<file path="src/rtl/tpu_seq_pkg.sv">
// -----------------------------------------------------------------------------
// tpu_seq_pkg
// Shared definitions for the MAC-array tile sequencer and the MAC cells:
//   - seq_state_e          : sequencer FSM state encoding
//   - MAC_LATENCY_DEFAULT  : operand-to-accumulator latency of a MAC cell
//   - cnt_width()          : counter/index width helper (never returns 0)
// No ports (package).
// -----------------------------------------------------------------------------
package tpu_seq_pkg;

    // Cycles from operand presentation at a MAC cell to its accumulator update.
    localparam int unsigned MAC_LATENCY_DEFAULT = 3;

    typedef enum logic [2:0] {
        S_IDLE  = 3'd0,
        S_CLEAR = 3'd1,
        S_FEED  = 3'd2,
        S_FLUSH = 3'd3,
        S_DRAIN = 3'd4,
        S_DONE  = 3'd5
    } seq_state_e;

    // Bits needed to hold values 0..n-1; clamped to 1 so degenerate
    // parameterisations still produce a legal vector width.
    function automatic int unsigned cnt_width(input int unsigned n);
        return (n > 1) ? $clog2(n) : 1;
    endfunction

endpackage : tpu_seq_pkg

</file>
<file path="src/rtl/skew_lane_gen.sv">
// -----------------------------------------------------------------------------
// skew_lane_gen
// Generates the skewed operand-feed schedule for the row/column lanes of an
// output-stationary MAC array. Lane i carries real data for feed steps
// i <= s < i + k_len, with k index s - i; otherwise it is zero padding.
// Outputs are registered, so the caller presents the NEXT step value.
//
// Ports:
//   clk           in   clock
//   reset         in   asynchronous, active-low reset
//   active_i      in   next cycle is a feed cycle
//   step_i        in   next feed step s
//   k_len_i       in   latched reduction depth
//   lane_valid_o  out  per-lane valid (registered)
//   lane_k_o      out  per-lane k index, slice i = lane i (registered)
// -----------------------------------------------------------------------------
module skew_lane_gen
    import tpu_seq_pkg::*;
#(
    parameter int unsigned ARRAY_DIM = 4,
    parameter int unsigned K_MAX     = 256
) (
    input  logic                                        clk,
    input  logic                                        reset,
    input  logic                                        active_i,
    input  logic [cnt_width(K_MAX+2*ARRAY_DIM)-1:0]     step_i,
    input  logic [cnt_width(K_MAX+1)-1:0]               k_len_i,
    output logic [ARRAY_DIM-1:0]                        lane_valid_o,
    output logic [ARRAY_DIM*cnt_width(K_MAX)-1:0]       lane_k_o
);

    localparam int unsigned STEP_W = cnt_width(K_MAX + 2*ARRAY_DIM);
    localparam int unsigned LK_W   = cnt_width(K_MAX);

    logic [ARRAY_DIM-1:0]      lane_valid_d, lane_valid_q;
    logic [ARRAY_DIM*LK_W-1:0] lane_k_d, lane_k_q;
    logic [STEP_W-1:0]         rel;

    // NOTE: every variable gets a default at the top of the block so no path
    // leaves it unassigned; that is what keeps this from inferring latches.
    always_comb begin
        lane_valid_d = '0;
        lane_k_d     = '0;
        rel          = '0;
        if (active_i) begin
            for (int i = 0; i < ARRAY_DIM; i++) begin
                // rel is only meaningful once the lane's skew has elapsed,
                // which the first term guarantees (no underflow).
                rel = step_i - STEP_W'(i);
                if ((step_i >= STEP_W'(i)) && (rel < STEP_W'(k_len_i))) begin
                    lane_valid_d[i]            = 1'b1;
                    lane_k_d[i*LK_W +: LK_W]   = LK_W'(rel);
                end
            end
        end
    end

    // NOTE: sequential state uses non-blocking assignments so every flop
    // samples pre-edge values regardless of block ordering.
    always_ff @(posedge clk or negedge reset) begin
        if (!reset) begin
            lane_valid_q <= '0;
            lane_k_q     <= '0;
        end else begin
            lane_valid_q <= lane_valid_d;
            lane_k_q     <= lane_k_d;
        end
    end

    assign lane_valid_o = lane_valid_q;
    assign lane_k_o     = lane_k_q;

endmodule : skew_lane_gen

</file>
<file path="src/rtl/mac_array_sequencer.sv">
// -----------------------------------------------------------------------------
// mac_array_sequencer
// Sequences one output-stationary tile on an ARRAY_DIM x ARRAY_DIM grid of
// pipelined MAC cells: one accumulator clear, the skewed operand feed
// (k_len + 2*(ARRAY_DIM-1) cycles), a MAC_LATENCY flush, optional row drain,
// then a one-cycle done pulse. All outputs are registered.
//
// Optional feature macro: SEQ_DRAIN_EN adds a DRAIN state and the
// drain_valid/drain_ready/drain_row handshake between FLUSH and DONE.
//
// Ports:
//   clk          in   clock
//   reset        in   asynchronous, active-low reset
//   start        in   tile start request (accepted only in IDLE)
//   k_len        in   reduction depth, latched on accept, clamped to K_MAX
//   abort        in   synchronous cancel of the running tile
//   drain_ready  in   (SEQ_DRAIN_EN) consumer accepts current drain_row
//   drain_valid  out  (SEQ_DRAIN_EN) drain_row is being presented
//   drain_row    out  (SEQ_DRAIN_EN) accumulator row being drained
//   busy         out  tile in progress (cycle after accept through DONE)
//   done         out  one-cycle completion pulse
//   mac_clear    out  global accumulator clear
//   mac_enable   out  global accumulate enable
//   lane_valid   out  lane i carries real operand data
//   lane_k       out  k index per lane (slice i), 0 when lane not valid
// -----------------------------------------------------------------------------
module mac_array_sequencer
    import tpu_seq_pkg::*;
#(
    parameter int unsigned ARRAY_DIM   = 4,
    parameter int unsigned K_MAX       = 256,
    parameter int unsigned MAC_LATENCY = MAC_LATENCY_DEFAULT
) (
    input  logic                                    clk,
    input  logic                                    reset,
    input  logic                                    start,
    input  logic [cnt_width(K_MAX+1)-1:0]           k_len,
    input  logic                                    abort,
`ifdef SEQ_DRAIN_EN
    input  logic                                    drain_ready,
    output logic                                    drain_valid,
    output logic [cnt_width(ARRAY_DIM)-1:0]         drain_row,
`endif
    output logic                                    busy,
    output logic                                    done,
    output logic                                    mac_clear,
    output logic                                    mac_enable,
    output logic [ARRAY_DIM-1:0]                    lane_valid,
    output logic [ARRAY_DIM*cnt_width(K_MAX)-1:0]   lane_k
);

    localparam int unsigned K_W        = cnt_width(K_MAX + 1);
    localparam int unsigned STEP_W     = cnt_width(K_MAX + 2*ARRAY_DIM);
    localparam int unsigned FL_W       = cnt_width(MAC_LATENCY);
    localparam int unsigned FEED_EXTRA = 2 * (ARRAY_DIM - 1);

    seq_state_e        state_q, state_d;
    logic [K_W-1:0]    k_len_q, k_len_d;
    logic [STEP_W-1:0] step_q, step_d;
    logic [FL_W-1:0]   flush_q, flush_d;
    logic              clear_d, done_d;
    logic              busy_q, done_q, mac_clear_q, mac_enable_q;
    logic [STEP_W-1:0] feed_last;

`ifdef SEQ_DRAIN_EN
    localparam int unsigned ROW_W = cnt_width(ARRAY_DIM);
    logic [ROW_W-1:0]  drain_row_q, drain_row_d;
    logic              drain_valid_q;
`endif

    // Last feed step index, T-1. Only used in FEED, where k_len_q >= 1.
    assign feed_last = STEP_W'(k_len_q) + STEP_W'(FEED_EXTRA) - STEP_W'(1);

    always_comb begin
        state_d = state_q;
        k_len_d = k_len_q;
        step_d  = step_q;
        flush_d = flush_q;
        clear_d = 1'b0;
        done_d  = 1'b0;
`ifdef SEQ_DRAIN_EN
        drain_row_d = drain_row_q;
`endif
        case (state_q)
            S_IDLE: begin
                if (start) begin
                    state_d = S_CLEAR;
                    clear_d = 1'b1;
                    step_d  = '0;
                    k_len_d = (k_len > K_W'(K_MAX)) ? K_W'(K_MAX) : k_len;
                end
            end
            S_CLEAR: begin
                flush_d = '0;
                // A zero-depth tile has nothing to feed; accumulators stay 0.
                state_d = (k_len_q == '0) ? S_FLUSH : S_FEED;
            end
            S_FEED: begin
                if (step_q == feed_last) begin
                    state_d = S_FLUSH;
                    step_d  = '0;
                end else begin
                    step_d = step_q + STEP_W'(1);
                end
            end
            S_FLUSH: begin
                // Hold enable low until the last operand has reached the
                // accumulator of cell (N-1, N-1).
                if (flush_q == FL_W'(MAC_LATENCY - 1)) begin
`ifdef SEQ_DRAIN_EN
                    state_d     = S_DRAIN;
                    drain_row_d = '0;
`else
                    state_d = S_DONE;
                    done_d  = 1'b1;
`endif
                end else begin
                    flush_d = flush_q + FL_W'(1);
                end
            end
`ifdef SEQ_DRAIN_EN
            S_DRAIN: begin
                if (drain_valid_q && drain_ready) begin
                    if (drain_row_q == ROW_W'(ARRAY_DIM - 1)) begin
                        state_d = S_DONE;
                        done_d  = 1'b1;
                    end else begin
                        drain_row_d = drain_row_q + ROW_W'(1);
                    end
                end
            end
`endif
            S_DONE:  state_d = S_IDLE;
            default: state_d = S_IDLE;
        endcase

        // Abort beats every transition outside IDLE; in IDLE start wins.
        if (abort && (state_q != S_IDLE)) begin
            state_d = S_IDLE;
            clear_d = 1'b1;
            done_d  = 1'b0;
            step_d  = '0;
            flush_d = '0;
        end
    end

    // Outputs are registered from the next-state decode so they line up
    // with the state they describe.
    always_ff @(posedge clk or negedge reset) begin
        if (!reset) begin
            state_q      <= S_IDLE;
            k_len_q      <= '0;
            step_q       <= '0;
            flush_q      <= '0;
            busy_q       <= 1'b0;
            done_q       <= 1'b0;
            mac_clear_q  <= 1'b0;
            mac_enable_q <= 1'b0;
`ifdef SEQ_DRAIN_EN
            drain_row_q   <= '0;
            drain_valid_q <= 1'b0;
`endif
        end else begin
            state_q      <= state_d;
            k_len_q      <= k_len_d;
            step_q       <= step_d;
            flush_q      <= flush_d;
            busy_q       <= (state_d != S_IDLE);
            done_q       <= done_d;
            mac_clear_q  <= clear_d;
            mac_enable_q <= (state_d == S_FEED);
`ifdef SEQ_DRAIN_EN
            drain_row_q   <= drain_row_d;
            drain_valid_q <= (state_d == S_DRAIN);
`endif
        end
    end

    skew_lane_gen #(
        .ARRAY_DIM (ARRAY_DIM),
        .K_MAX     (K_MAX)
    ) u_skew (
        .clk          (clk),
        .reset        (reset),
        .active_i     (state_d == S_FEED),
        .step_i       (step_d),
        .k_len_i      (k_len_d),
        .lane_valid_o (lane_valid),
        .lane_k_o     (lane_k)
    );

    assign busy       = busy_q;
    assign done       = done_q;
    assign mac_clear  = mac_clear_q;
    assign mac_enable = mac_enable_q;
`ifdef SEQ_DRAIN_EN
    assign drain_valid = drain_valid_q;
    assign drain_row   = drain_row_q;
`endif

endmodule : mac_array_sequencer

</file>
<file path="config.mk">
export PLATFORM = asap7
export DESIGN_NAME = mac_array_sequencer
export DESIGN_NICKNAME = d
export VERILOG_FILES = /design/src/rtl/tpu_seq_pkg.sv /design/src/rtl/skew_lane_gen.sv /design/src/rtl/mac_array_sequencer.sv
export SDC_FILE = /design/constraint.sdc
export NUM_CORES = 1
export LEC_CHECK = 0
export CAP_MARGIN = 20
export CORE_MARGIN = 1
export CORE_UTILIZATION = 60
export CORNER = BC
export DETAILED_ROUTE_END_ITERATION = 6
export DONT_BUFFER_PORTS = 1
export GPL_TIMING_DRIVEN = 0
export PLACE_DENSITY = 0.78
export SYNTH_ARGS = -nofsm -noshare
export SYNTH_HDL_FRONTEND = slang
export SYNTH_HIERARCHICAL = 1
export SYNTH_MINIMUM_KEEP_SIZE = 0
export SYNTH_SLANG_ARGS = --single-unit
</file>
<file path="constraint.sdc">
# times in ps, capacitances in fF
create_clock -name clk -period 1060 [get_ports clk]
set_input_delay 106 -clock clk [delete_from_list [all_inputs] [get_ports clk]]
set_output_delay 106 -clock clk [all_outputs]
set_load 2 [all_outputs]
</file>
# [Yosys cells after proc, flatten, opt, wreduce, memory -nomap -nowiden]
# Index checks and enable logic that the tools add are counted.
[totals] regBits=63 inputBits=13 wordCells=74
[op_classes] addsub=7 order_cmp=8 n_eq_ne=7 n_mux=32 n_reduce_logical=10
[ops] cell="$mux W9" count=6
[ops] cell="$lt A9 B9 Y1" count=4
[ops] cell="$mux W32" count=1
[ops] cell="$mux W8" count=4
[ops] cell="$ge A9 B2 Y1 const B" count=2
[ops] cell="$pmux W9 S2" count=1
[ops] cell="$sub A9 B1 Y9 const B" count=2
[ops] cell="$sub A9 B2 Y9 const B" count=2
[ops] cell="$mux W3" count=4
[ops] cell="$pmux W3 S4" count=1
[ops] cell="$mux W1" count=11
[ops] cell="$add A9 B1 Y9 const B" count=1
[ops] cell="$add A9 B3 Y9 const B" count=1
[ops] cell="$eq A3 B2 Y1 const B" count=3
[ops] cell="$eq A9 B9 Y1" count=1
[ops] cell="$ge A9 B1 Y1 const B" count=1
[ops] cell="$gt A9 B9 Y1 const B" count=1
[ops] cell="$logic_not A9 Y1" count=1
[ops] cell="$reduce_bool A3 Y1" count=3
[ops] cell="$logic_and A1 B1 Y1" count=4
[ops] cell="$mux W2" count=2
[ops] cell="$mux W4" count=1
[ops] cell="$pmux W2 S2" count=1
[ops] cell="$eq A3 B1 Y1 const B" count=1
[ops] cell="5 further kinds" count=5

# [Longest topological paths before layout]
# Gate-level depths: netlist of run 1.
[depth] word_depth=11 depth_mapped=19 depth_no_buf=14

# [Modules after synthesis]
# Netlist of run 1, hierarchy kept.
[by_module_without_submodules] mod="skew_lane_gen" n_inst=1 cells_per_inst=304 area_each_um2=38.652 seq_area_each_um2=13.647
[by_module_without_submodules] mod="mac_array_sequencer" n_inst=1 cells_per_inst=185 area_each_um2=24.888 seq_area_each_um2=9.856

# [Least setup slack after synthesis of run 1]
# No wires, ideal clock.
[synth_path] path_type="reg2reg" from="register k_len_q[1]" to="register u_skew.lane_k_q[11] (netlist: u_skew/lane_k_o[11])" setup_ps=14.8 t_arrival_ps=425.7 required_time_ps=1045.2 setup_slack_ps=619.6 path_stages_with_launch=18 n_path_buf=3 period_less_slack_ps=440.4 cell_sequence="DFFASRHQNx1 -> OAI21x1 -> AND4x1 -> AND4x1 -> AOI211x1 -> OR4x2 -> BUFx6f -> AND5x1 -> AO221x2 -> BUFx6f -> OR4x1 -> OR4x1 -> NOR2x1 -> XNOR2x2 -> XNOR2x2 -> AO21x1 -> BUFx2 -> OA211x2"
[synth_between] elab_chain_cells=11 elab_cells_between_ends=20
[synth_lines] element="from (decl)" line_no="mac_array_sequencer.sv:58" source="logic [K_W-1:0] k_len_q, k_len_d;"
[synth_lines] element="from (signal assigned)" line_no="mac_array_sequencer.sv:165" source="k_len_q <= k_len_d;"
[synth_lines] element="$add A9 B3 Y9 *" line_no="mac_array_sequencer.sv:72" source="assign feed_last = STEP_W'(k_len_q) + STEP_W'(FEED_EXTRA) - STEP_W'(1);"
[synth_lines] element="$sub A9 B1 Y9 *" line_no="mac_array_sequencer.sv:72"
[synth_lines] element="$eq A9 B9 Y1 *" line_no="mac_array_sequencer.sv:99" source="if (step_q == feed_last) begin"
[synth_lines] element="$mux W9 *" line_no="mac_array_sequencer.sv:99"
[synth_lines] element="$pmux W9 S2 *" line_no="mac_array_sequencer.sv:84" source="case (state_q)"
[synth_lines] element="$mux W9 *" line_no="mac_array_sequencer.sv:138" source="if (abort && (state_q != S_IDLE)) begin"
[synth_lines] element="via step_d[2]" line_no="mac_array_sequencer.sv:59" source="logic [STEP_W-1:0] step_q, step_d;"
[synth_lines] element="$sub A9 B1 Y9" line_no="skew_lane_gen.sv:49" source="rel = step_i - STEP_W'(i);"
[synth_lines] element="$lt A9 B9 Y1" line_no="skew_lane_gen.sv:50" source="if ((step_i >= STEP_W'(i)) && (rel < STEP_W'(k_len_i))) begin"
[synth_lines] element="$logic_and A1 B1 Y1" line_no="skew_lane_gen.sv:50"
[synth_lines] element="$mux W8 *" line_no="skew_lane_gen.sv:50"
[synth_lines] element="$mux W32 *" line_no="skew_lane_gen.sv:45" source="if (active_i) begin"
[synth_lines] element="via u_skew.lane_k_d[11]" line_no="skew_lane_gen.sv:36" source="logic [ARRAY_DIM*LK_W-1:0] lane_k_d, lane_k_q;"
[synth_lines] element="to (signal assigned)" line_no="skew_lane_gen.sv:66" source="lane_k_q <= lane_k_d;"
[synth_lines] element="to (decl)" line_no="skew_lane_gen.sv:36"
# The timed path passes the listed nets; every way through them passes the cells marked *.
# A chain may end at the register's enable or synchronous reset.

# [Final worst setup path of run 1]
# Ends and elaborated chain as after synthesis.

==> metrics.md, run 1 <==
| Metric | Value |
|---|---|
| Status | `completed` |
| Slowest CP cell | `DFFASRHQNx1` |
| Synth area leader | `DFFASRHQNx1` |
| Post-CTS Hold Buffers | `0` |
| Final Cycle Share | `44.67%` |
| Cell Int Power | `0.0002178 W` |
| Drt first pass iters | `4` |
| Share of power burned in registers | `23.3%` |
| Setup TNS | `0 ps` |
| Skew final | `4.158 ps` |
| Net Sw Power | `0.0001778 W` |
| YS warnings | `33` |
| Setup-failing EPs final | `0` |
| Fin nets | `573` |
| Fill cells | `569` |
| RePlAce Congestion | `0.5719` |
| Combinational family with the most area after synthesis | `simple AND/OR/NAND/NOR gates` |
| Core footprint | `102.5 µm²` |
| RSZ-0062 raised after global routing | `no` |
| Top cells by area, synth | `DFFASRHQNx1 (37%), INVx1 (6.1%), XNOR2x2 (5.8%)` |
| Die span in x | `12.29 µm` |
| Compound-Gate Fraction of Synth Area | `19.25%` |
| CTS tree | `done` |
| Max-capacitance violation count | `0` |
| PwrDens | `5677 nW/µm²` |
| DRT M2 WL | `437 µm` |
| WL/cell | `1.875 µm` |
| M3 wire length | `600 µm` |
| H-tree depth | `3` |
| Worst Max-Slew Pin Slew | `131.8 ps` |
| Syn-to-layout area delta | `9.683%` |
| Post-Syn Instances | `489` |
| CP startpoint kind | `flip-flop` |
| Mapped Area | `63.54 µm²` |
| Setup bufs post-CTS | `0` |
| Period minus WS final | `473.5 ps` |
| Clk root buf | `BUFx2` |
| Adder-Cell Fraction of Synth Area | `0.6196%` |
| TritonCTS Buffers | `9` |
| Seq/Total Area, Yosys | `36.99%` |
| Crit path cell chain | `OAI21x1 > AND4x1 > AND4x1 > AOI211x1 > OR4x2 > BUFx6f > AND5x1 > AO221x2 > BUFx6f > OR4x1 > OR4x1 > NOR2x1 > XNOR2x2 > XNOR2x2 > AO21x1 > BUFx2 > OA211x2` |
| Clock power share | `14.1%` |
| Worst R2R Path Depth | `17` |
| DRT Wirelength | `1.198 mm` |
| Hold WS | `39.20 ps` |
| XOR/XNOR Fraction of Synth Area | `8.375%` |
| Logic gate share of total power | `62.7%` |
| WP data arrival | `505 ps` |
| Detail Route Antenna Nets | `0` |
| Worst hold path class | `in -> async` |
| Via/cell ratio | `7.250` |
| Synth Area per Inst | `0.1299 µm²` |
| Hold Vio Cnt, Final | `0` |
| Critical Path RT | `1091 ps` |
| Max-slew violation count | `0` |
| Max_slew headroom | `58.81%` |
| Largest net degree at the start of global routing | `63` |
| Via count | `4633` |
| PostCTS Resize Cnt | `0` |
| Commonest cells in the synthesized netlist | `INVx1 (88), DFFASRHQNx1 (62), AND3x1 (37), AO21x1 (33), AND2x2 (27)` |
| Antenna Cells | `0` |
| R2r setup slk | `587 ps` |
| Vias in the first global route | `4207` |
| GRT overflow | `0` |
| Worst r2r dst | `u_skew/lane_k_o[11]` |
| Ports | `53` |
| Clk buf depth | `2` |
| Initial Util | `61.99%` |
| GRT Total Usage | `9.862%` |
| Die Y | `12.29 µm` |
| Simple-gate portion of the synthesized area | `24.99%` |
| Worst vdd ir | `1.853 mV` |
| Std cell rows | `37` |
| Drc violations | `0` |
| M4 WL | `126 µm` |
| FF+latch count, synth | `62` |
| Type of the worst setup path | `reg -> reg` |
| PortBufs | `0` |
| First-pass GRT wire length | `1.941 mm` |
| Final core utilization | `67.99%` |
| Reg2reg start | `k_len_q[1]` |
| Clk Latency, worst-skew pair | `46 ps` |
| Die area | `151.0 µm²` |
| Clock sink total | `62` |
| Leak Pwr | `39.85 nW` |
| First DRT Iteration DRCs | `141` |
| Crit path largest cell delay | `57 ps` |
| Switching share of total power | `44.93%` |
| Share of layout cells above drive strength 1 | `30.09%` |
| Asr flop ratio synth | `100.0%` |
| Most common cell in the netlist | `INVx1` |
| Synth Flop Type | `DFFASRHQNx1` |
| CP Capture Type | `flip-flop` |
| Post-synth top area share | `36.99%` |
| Fmax | `2112 MHz` |
| Clk slew on worst S/H paths | `24 ps` |
| Post-DP HPWL | `913.3 µm` |
| Netlist cell types | `42` |
| Critical Path Fanout Max | `10` |
## power by group through the flow
| stage | clock network, W | logic (W) | registers [W] |
|---|---|---|---|
| floorplan | 0 | 0.000223 | 0.0000924 |
| global placement | 0 | 0.000244 | 0.0000938 |
| detailed placement | 0 | 0.000246 | 0.0000940 |
| CTS | 0.0000558 | 0.000247 | 0.0000920 |
| global route | 0.0000591 | 0.000259 | 0.0000930 |
| finish | 0.0000556 | 0.000248 | 0.0000920 |
## area by class of cell
class	count	area [µm²]	area share, %
multi-input combinational	311	33.83	48.54
sequential	62	23.50	33.72
inverter	88	3.849	5.523
tie	62	2.712	3.891
buffer	26	2.274	3.264
tap	74	2.158	3.096
clock buffer	13	1.152	1.653
clock inverter	3	0.2187	0.3138
## per-layer routing
| metal | GRT usage, % | part of all wire (%) | vias up |
|---|---|---|---|
| M7 | 0 | 0 | - |
| M2 | 22.90 | 36 | 2582 |
| M1 | - | - | 1735 |
| M5 | 2.364 | 2.8 | 0 |
| M4 | 2.712 | 11 | 47 |
| M6 | 0 | 0 | 0 |
| M3 | 20.23 | 50 | 269 |
## metrics by stage
stage	total power (W)	cell area, µm²	setup WS (ps)	std cells
detailed placement	0.0003403	68.32	595.5	623
floorplan	0.0003159	66.16	619.6	549
global route	0.0004110	69.69	575.4	639
finish	0.0003957	69.69	586.5	639
global placement	0.0003374	68.32	598.4	623
CTS	0.0003947	69.69	589.3	639
## critical path: cells and delay by family (launching register included)
| kind | cells | cell delay [ps] |
|---|---|---|
| AND/OR/NAND/NOR | 7 | 199 |
| AO/OA/AOI/OAI | 5 | 94 |
| flip-flops | 1 | 57 |
| buffers and inverters | 3 | 54 |
| XOR/XNOR | 2 | 51 |
## worst max path at each step
stage / from / slack (ps) / endpoint / cells past startpoint
finish: k_len_q[1] / 587 / u_skew/lane_k_o[11] / 17
global route: k_len_q[1] / 575 / u_skew/lane_k_o[11] / 17
CTS: k_len_q[1] / 589 / u_skew/lane_valid_o[1] / 17
detailed placement: k_len_q[1] / 596 / u_skew/lane_valid_o[1] / 17
global placement: k_len_q[1] / 598 / u_skew/lane_k_o[11] / 17
floorplan: k_len_q[1] / 620 / u_skew/lane_k_o[11] / 17
## sequential cells by signal, indices dropped and copies added (netlist names)
signal,count
mac_enable,1
u_skew/lane_valid_o,4
k_len_q,9
flush_q,2
mac_clear,1
busy,1
state_q,3
step_q,9
u_skew/lane_k_o,32
## kinds of logic (layout without fill, tap and decap cells)
group                    Yosys count  count (layout)
AO/OA/AOI/OAI                    109             109
XOR/XNOR                          33              33
flip-flops                        62              62
buffers and inverters            114             130
adder cells (fa/ha/maj)            3               3
other                              2              62
AND/OR/NAND/NOR                  166             166
## cells in the final DEF, fill, tap and decap left out, drive strengths merged
master and count:
XOR2 8, OAI22 1, OA21 21, OR2 9, MAJ 3, DFFASRHQN 62
AO32 5, NOR3 2, AND4 12, AND5 8, OR4 6, INV 91
TIEHI 62, NAND2 16, NOR2 15, OR5 3, AOI21 2, OA211 15
OAI21 9, XNOR2 25, AO221 11, AND3 37, BUF 39, OA22 2
AOI211 2, NAND3 1, AO22 3, OA221 1, AOI22 2, AO21 35
OR3 24, AND2 33
Note: power is estimated with default switching activity, not from simulation.
==> inputs of run 2 (changes only) <==
==> constraint.sdc (replaced) <==
# times in ps, capacitances in fF
create_clock -name clk -period 440 [get_ports clk]
set_input_delay 44 -clock clk [delete_from_list [all_inputs] [get_ports clk]]
set_output_delay 44 -clock clk [all_outputs]
set_load 2 [all_outputs]
==> metrics.md, run 2 (synthesized netlist as in run 1, its figures left out) <==
| Metric | Value |
|---|---|
| Detail Route Antenna Nets | `0` |
| DP Worst Slack | `-23.06 ps` |
| WL/cell | `1.844 µm` |
| Worst vdd ir | `5.032 mV` |
| Crit path largest cell delay | `58 ps` |
| RePlAce Congestion | `0.5727` |
| Max-slew violation count | `0` |
| Fill cells | `565` |
| Hold Vio Cnt, Final | `0` |
| Clk buf depth | `2` |
| M4 WL | `137 µm` |
| Setup ws final | `-8.143 ps` |
| Syn-to-layout area delta | `14.73%` |
| Slowest CP cell | `DFFASRHQNx1` |
| DRT Wirelength | `1.226 mm` |
| Type of the worst setup path | `reg -> reg` |
| Initial Util | `61.99%` |
| Die Y | `12.29 µm` |
| Status | `finished with violations` |
| WP data arrival | `492 ps` |
| GRT Total Usage | `10.04%` |
| Crit-path most repeated cell | `BUFx6f` |
| CP startpoint kind | `flip-flop` |
| Critical Path RT | `484 ps` |
| Core footprint | `102.5 µm²` |
| Clk Latency, worst-skew pair | `45 ps` |
| Period minus WS final | `448.1 ps` |
| CP Capture Type | `flip-flop` |
| Critical Path Fanout Max | `8` |
| H-tree depth | `3` |
| TritonCTS Buffers | `9` |
| Ports | `53` |
| Setup-failing EPs final | `9` |
| Most frequent cells in the layout | `INVx1 (86), DFFASRHQNx1 (62), TIEHIx1 (62), AND3x1 (36), AO21x1 (33)` |
| R2r setup slk | `-8 ps` |
| Via count | `4656` |
| Largest register FFs | `32` |
| Leak Pwr | `43.67 nW` |
| DRT M2 WL | `442 µm` |
| Most common cell after layout, fill and taps aside | `INVx1` |
| Crit path cell chain | `OA21x2 > OR3x1 > XNOR2x1 > AO21x2 > OR4x2 > BUFx6f > AND5x2 > AO221x2 > BUFx6f > AO21x2 > OR5x1 > XOR2x2 > OR3x1 > OA211x2 > OA211x2 > BUFx6f > AND2x4` |
| PwrDens | `14400 nW/µm²` |
| Max-capacitance violation count | `0` |
| RSZ-0062 raised after global routing | `yes` |
| Antenna Cells | `0` |
| CTS tree | `done` |
| Max_slew headroom | `20.98%` |
| Vias in the first global route | `4145` |
| Worst Max-Slew Pin Slew | `252.9 ps` |
| PortBufs | `0` |
| First DRT Iteration DRCs | `162` |
| Violated checks | `setup timing` |
| Inst Count DP | `623` |
| Final std cells w/o fill | `665` |
| GRT overflow | `0` |
| Share of layout cells above drive strength 1 | `34.86%` |
| First-pass GRT wire length | `1.951 mm` |
| Fmax | `2231 MHz` |
| Worst path bufs/invs | `3` |
| Worst hold path class | `in -> reg` |
| Largest net degree at the start of global routing | `63` |
| Fin nets | `599` |
| Die area | `151.0 µm²` |
| Clk slew on worst S/H paths | `22 ps` |
| Drt first pass iters | `3` |
| Hold WS | `6.759 ps` |
| Via/cell ratio | `7.002` |
| Drc violations | `0` |
| Clk root buf | `BUFx2` |
| Clock sink total | `62` |
| Final Cycle Share | `101.9%` |
| Post-DP HPWL | `903.1 µm` |
| CP top delay family | `compound AO/OA/AOI/OAI gates` |
| Skew final | `3.155 ps` |
| M3 wire length | `605 µm` |
| Std cell rows | `37` |
| Die span in x | `12.29 µm` |
-- run 2: layout make-up --
class	instances	area [µm²]	share of cell area, %
multi-input cells	312	34.37	47.14
tie cells	62	2.712	3.720
plain buffers	25	2.391	3.280
well taps	74	2.158	2.960
flip-flops and latches	62	23.50	32.24
repair buffers	26	2.304	3.160
clock buffers	14	1.443	1.980
clock inverters	2	0.1458	0.2000
inverters	88	3.878	5.320
-- run 2: path summary, 6_finish.rpt --
path | cells after the start | endpoint | startpoint
worst max-delay path | 17 | u_skew/lane_k_o[25] | k_len_q[2]
worst min-delay path | 2 | state_q[2] | abort
worst max register to register | 17 | u_skew/lane_k_o[25] | k_len_q[2]
worst min register to register | 2 | flush_q[1] | flush_q[1]
max in group asynchronous | 1 | flush_q[0] | reset
min in group asynchronous | 1 | k_len_q[1] | reset
-- run 2: what timing repair did --
item	4_1_cts	5_1_grt
hold endpoints to repair	63	0
endpoints found under the setup margin	26	31
gates cloned	0	2
pin swaps	16	10
setup buffers	14	9
hold buffers	2	0
resized for setup	12	7
-- run 2: power breakdown --
part	internal, W	switching (W)
logic	0.000336	0.000344
clock network	0.0000758	0.0000771
registers	0.000187	0.0000305
-- run 2: routing by layer --
layer  GRT usage, %  share of wire [%]
M3            20.05                 49
M4            2.287                 11
M7                0                  0
M2            23.58                 36
M6                0                  0
M5            3.381                3.3
-- run 2: per-stage QoR --
stage	utilization (%)	area [µm²]	setup TNS, ps	power [W]
finish	71.12	72.90	-52.80	0.001049
global route	71.12	72.90	-160.2	0.001086
CTS	69.91	71.66	-29.22	0.001004
detailed placement	66.66	68.32	-389.3	0.0008192
global placement	66.66	68.32	-309.7	0.0008124
floorplan	-	66.16	0	0.0007610
==> inputs of run 3 (changes only) <==
--- a/config.mk
+++ b/config.mk
@@ -9,12 +9,11 @@
 export CORE_MARGIN = 1
 export CORE_UTILIZATION = 60
 export CORNER = BC
+export CTS_CLUSTER_SIZE = 10
 export DETAILED_ROUTE_END_ITERATION = 6
 export DONT_BUFFER_PORTS = 1
 export GPL_TIMING_DRIVEN = 0
 export PLACE_DENSITY = 0.78
 export SYNTH_ARGS = -nofsm -noshare
 export SYNTH_HDL_FRONTEND = slang
-export SYNTH_HIERARCHICAL = 1
-export SYNTH_MINIMUM_KEEP_SIZE = 0
 export SYNTH_SLANG_ARGS = --single-unit
==> metrics.md, run 3 <==
| Metric | Value |
|---|---|
| Synth Area per Inst | `0.1331 µm²` |
| Fmax | `2352 MHz` |
| Hold Vio Cnt, Final | `0` |
| Post-route cell area | `76.71 µm²` |
| Inst Count DP | `664` |
| Vias in the first global route | `4632` |
| Hold WS | `5.593 ps` |
| Critical Path Fanout Max | `10` |
| Core footprint | `113.2 µm²` |
| First-pass GRT wire length | `2.254 mm` |
| CTS tree | `done` |
| Max-capacitance violation count | `0` |
| Synth area leader | `DFFASRHQNx1` |
| Commonest cells in the synthesized netlist | `INVx1 (83), DFFASRHQNx1 (62), AO21x1 (43), AND3x1 (35), NAND2x1 (31)` |
| Detail Route Antenna Nets | `0` |
| Ports | `53` |
| Netlist cell types | `50` |
| Post-synth top area share | `33.63%` |
| Status | `completed` |
| Mapped Area | `69.90 µm²` |
| Synth Flop Type | `DFFASRHQNx1` |
| Max-slew violation count | `0` |
| Worst Max-Slew Pin Slew | `202.4 ps` |
| PortBufs | `0` |
| Asr flop ratio synth | `100.0%` |
| Most common cell in the netlist | `INVx1` |
| CP startpoint kind | `flip-flop` |
| Initial Util | `61.77%` |
| PostCTS Resize Cnt | `0` |
| Syn-to-layout area delta | `9.741%` |
| Max_slew headroom | `36.75%` |
| WP data arrival | `467 ps` |
| Std cell rows | `39` |
| Die Y | `12.79 µm` |
| PwrDens | `14520 nW/µm²` |
| Setup TNS | `0 ps` |
| Clk Latency, worst-skew pair | `46 ps` |
| Setup bufs post-CTS | `0` |
| Skew final | `3.283 ps` |
| Period minus WS final | `425.1 ps` |
| Critical Path RT | `482 ps` |
| Largest net degree at the start of global routing | `63` |
| Post-Syn Instances | `525` |
| RSZ-0062 raised after global routing | `no` |
| GRT Total Usage | `10.69%` |
| YS warnings | `1` |
| Setup-failing EPs final | `0` |
| Clk slew on worst S/H paths | `16 ps` |
| Clk root buf | `BUFx4` |
| Die area | `163.7 µm²` |
| Most frequent cells in the layout | `INVx1 (83), DFFASRHQNx1 (62), TIEHIx1 (62), AO21x1 (43), AND3x1 (35)` |
| RePlAce Congestion | `0.5739` |
| Via/cell ratio | `7.429` |
| First DRT Iteration DRCs | `165` |
| GRT overflow | `0` |
| Worst hold path class | `in -> reg` |
| Type of the worst setup path | `reg -> reg` |
| Fill cells | `616` |
| Leak Pwr | `42.91 nW` |
| Clk buf depth | `2` |
| Top cells by area, synth | `DFFASRHQNx1 (34%), XNOR2x2 (6.4%), AO21x1 (5.4%)` |
| Antenna Cells | `0` |
| Seq/Total Area, Yosys | `33.63%` |
| Final std cells w/o fill | `680` |
| Worst vdd ir | `6.347 mV` |
| Clock sink total | `62` |
| Largest register FFs | `32` |
| Drt first pass iters | `4` |
| FF+latch count, synth | `62` |
| DRT Wirelength | `1.408 mm` |
| Most common cell after layout, fill and taps aside | `INVx1` |
| Placed cell areas | `74.84 µm²` |
| H-tree depth | `3` |
| TritonCTS Buffers | `9` |
| WL/cell | `2.071 µm` |
| Fin nets | `611` |
| CP Capture Type | `flip-flop` |
| Post-DP HPWL | `1.085 mm` |
| Drc violations | `0` |
| Final Cycle Share | `96.62%` |
| Via count | `5052` |
| Die span in x | `12.79 µm` |
| Share of layout cells above drive strength 1 | `31.56%` |
run 3: cell type report:
type	count	area (µm²)	area share (%)
clock inverters	2	0.1604	0.2091
inverters	87	3.893	5.075
plain buffers	34	3.368	4.391
well taps	78	2.274	2.965
multi-input cells	341	39.09	50.96
clock buffers	13	1.633	2.129
flip-flops and latches	62	23.50	30.64
tie cells	62	2.712	3.535
repair buffers	1	0.07290	0.09504
run 3: path summary, 6_finish.rpt:
check | start | cells after the start | to | slack (ps)
worst min-delay path | abort | 2 | state_q[1] | 6
worst max-delay path | k_len_q[1] | 14 | u_skew.lane_k_o[10] | 15
max in group asynchronous | reset | 1 | u_skew.lane_k_o[7] | 361
min in group asynchronous | reset | 1 | flush_q[1] | 36
worst min register to register | flush_q[1] | 2 | done | 54
worst max register to register | k_len_q[1] | 14 | u_skew.lane_k_o[10] | 15
run 3: stage by stage:
step                      worst slack, ps  total power [W]  util, %
after floorplan                     45.99        0.0008617        -
after global placement              24.47        0.0009230    66.14
after detailed placement            23.50        0.0009326    66.14
after CTS                           20.72         0.001110    67.79
after global routing                8.178         0.001152    67.79
final                               14.87         0.001114    67.79
run 3: logic make-up after synthesis:
group / after synthesis / synth area share, %
AO/OA/AOI/OAI: 143 / 25.20
XOR/XNOR: 40 / 9.282
adder cells (fa/ha/maj): 1 / 0.1877
buffers and inverters: 121 / 10.39
flip-flops: 62 / 33.63
other: 1 / 0.06258
AND/OR/NAND/NOR: 157 / 21.26
run 3: repair_timing:
action	CTS	global route
endpoints found under the hold margin	62	0
setup endpoints to repair	0	0
hold buffers	1	0
run 3: power by group:
| group | internal (W) | leakage, nW | switching, W |
|---|---|---|---|
| clock network | 0.0000946 | 1.45 | 0.0000780 |
| registers | 0.000200 | 6.36 | 0.0000334 |
| logic | 0.000321 | 35.1 | 0.000387 |
run 3: metal layers:
| layer | vias up | routed length (µm) | track usage, % |
|---|---|---|---|
| M7 | - | 0 | 0 |
| M6 | 0 | 1 | 0 |
| M5 | 3 | 43 | 2.834 |
| M4 | 59 | 150 | 2.575 |
| M3 | 346 | 715 | 22.56 |
| M2 | 2786 | 497 | 24.16 |
| M1 | 1858 | - | - |
run 3: critical path: stages, from the launching register on:
cell and delay [ps]:
DFFASRHQNx1 59, OA21x2 25, BUFx6f 15, XNOR2x1 17, AND5x2 32, AND3x4 24, BUFx12f 15, AO21x2 20
AOI211x1 40, XOR2x2 31, OA221x2 28, OA31x2 19, OA211x2 26, OR3x2 32, OA211x2 31
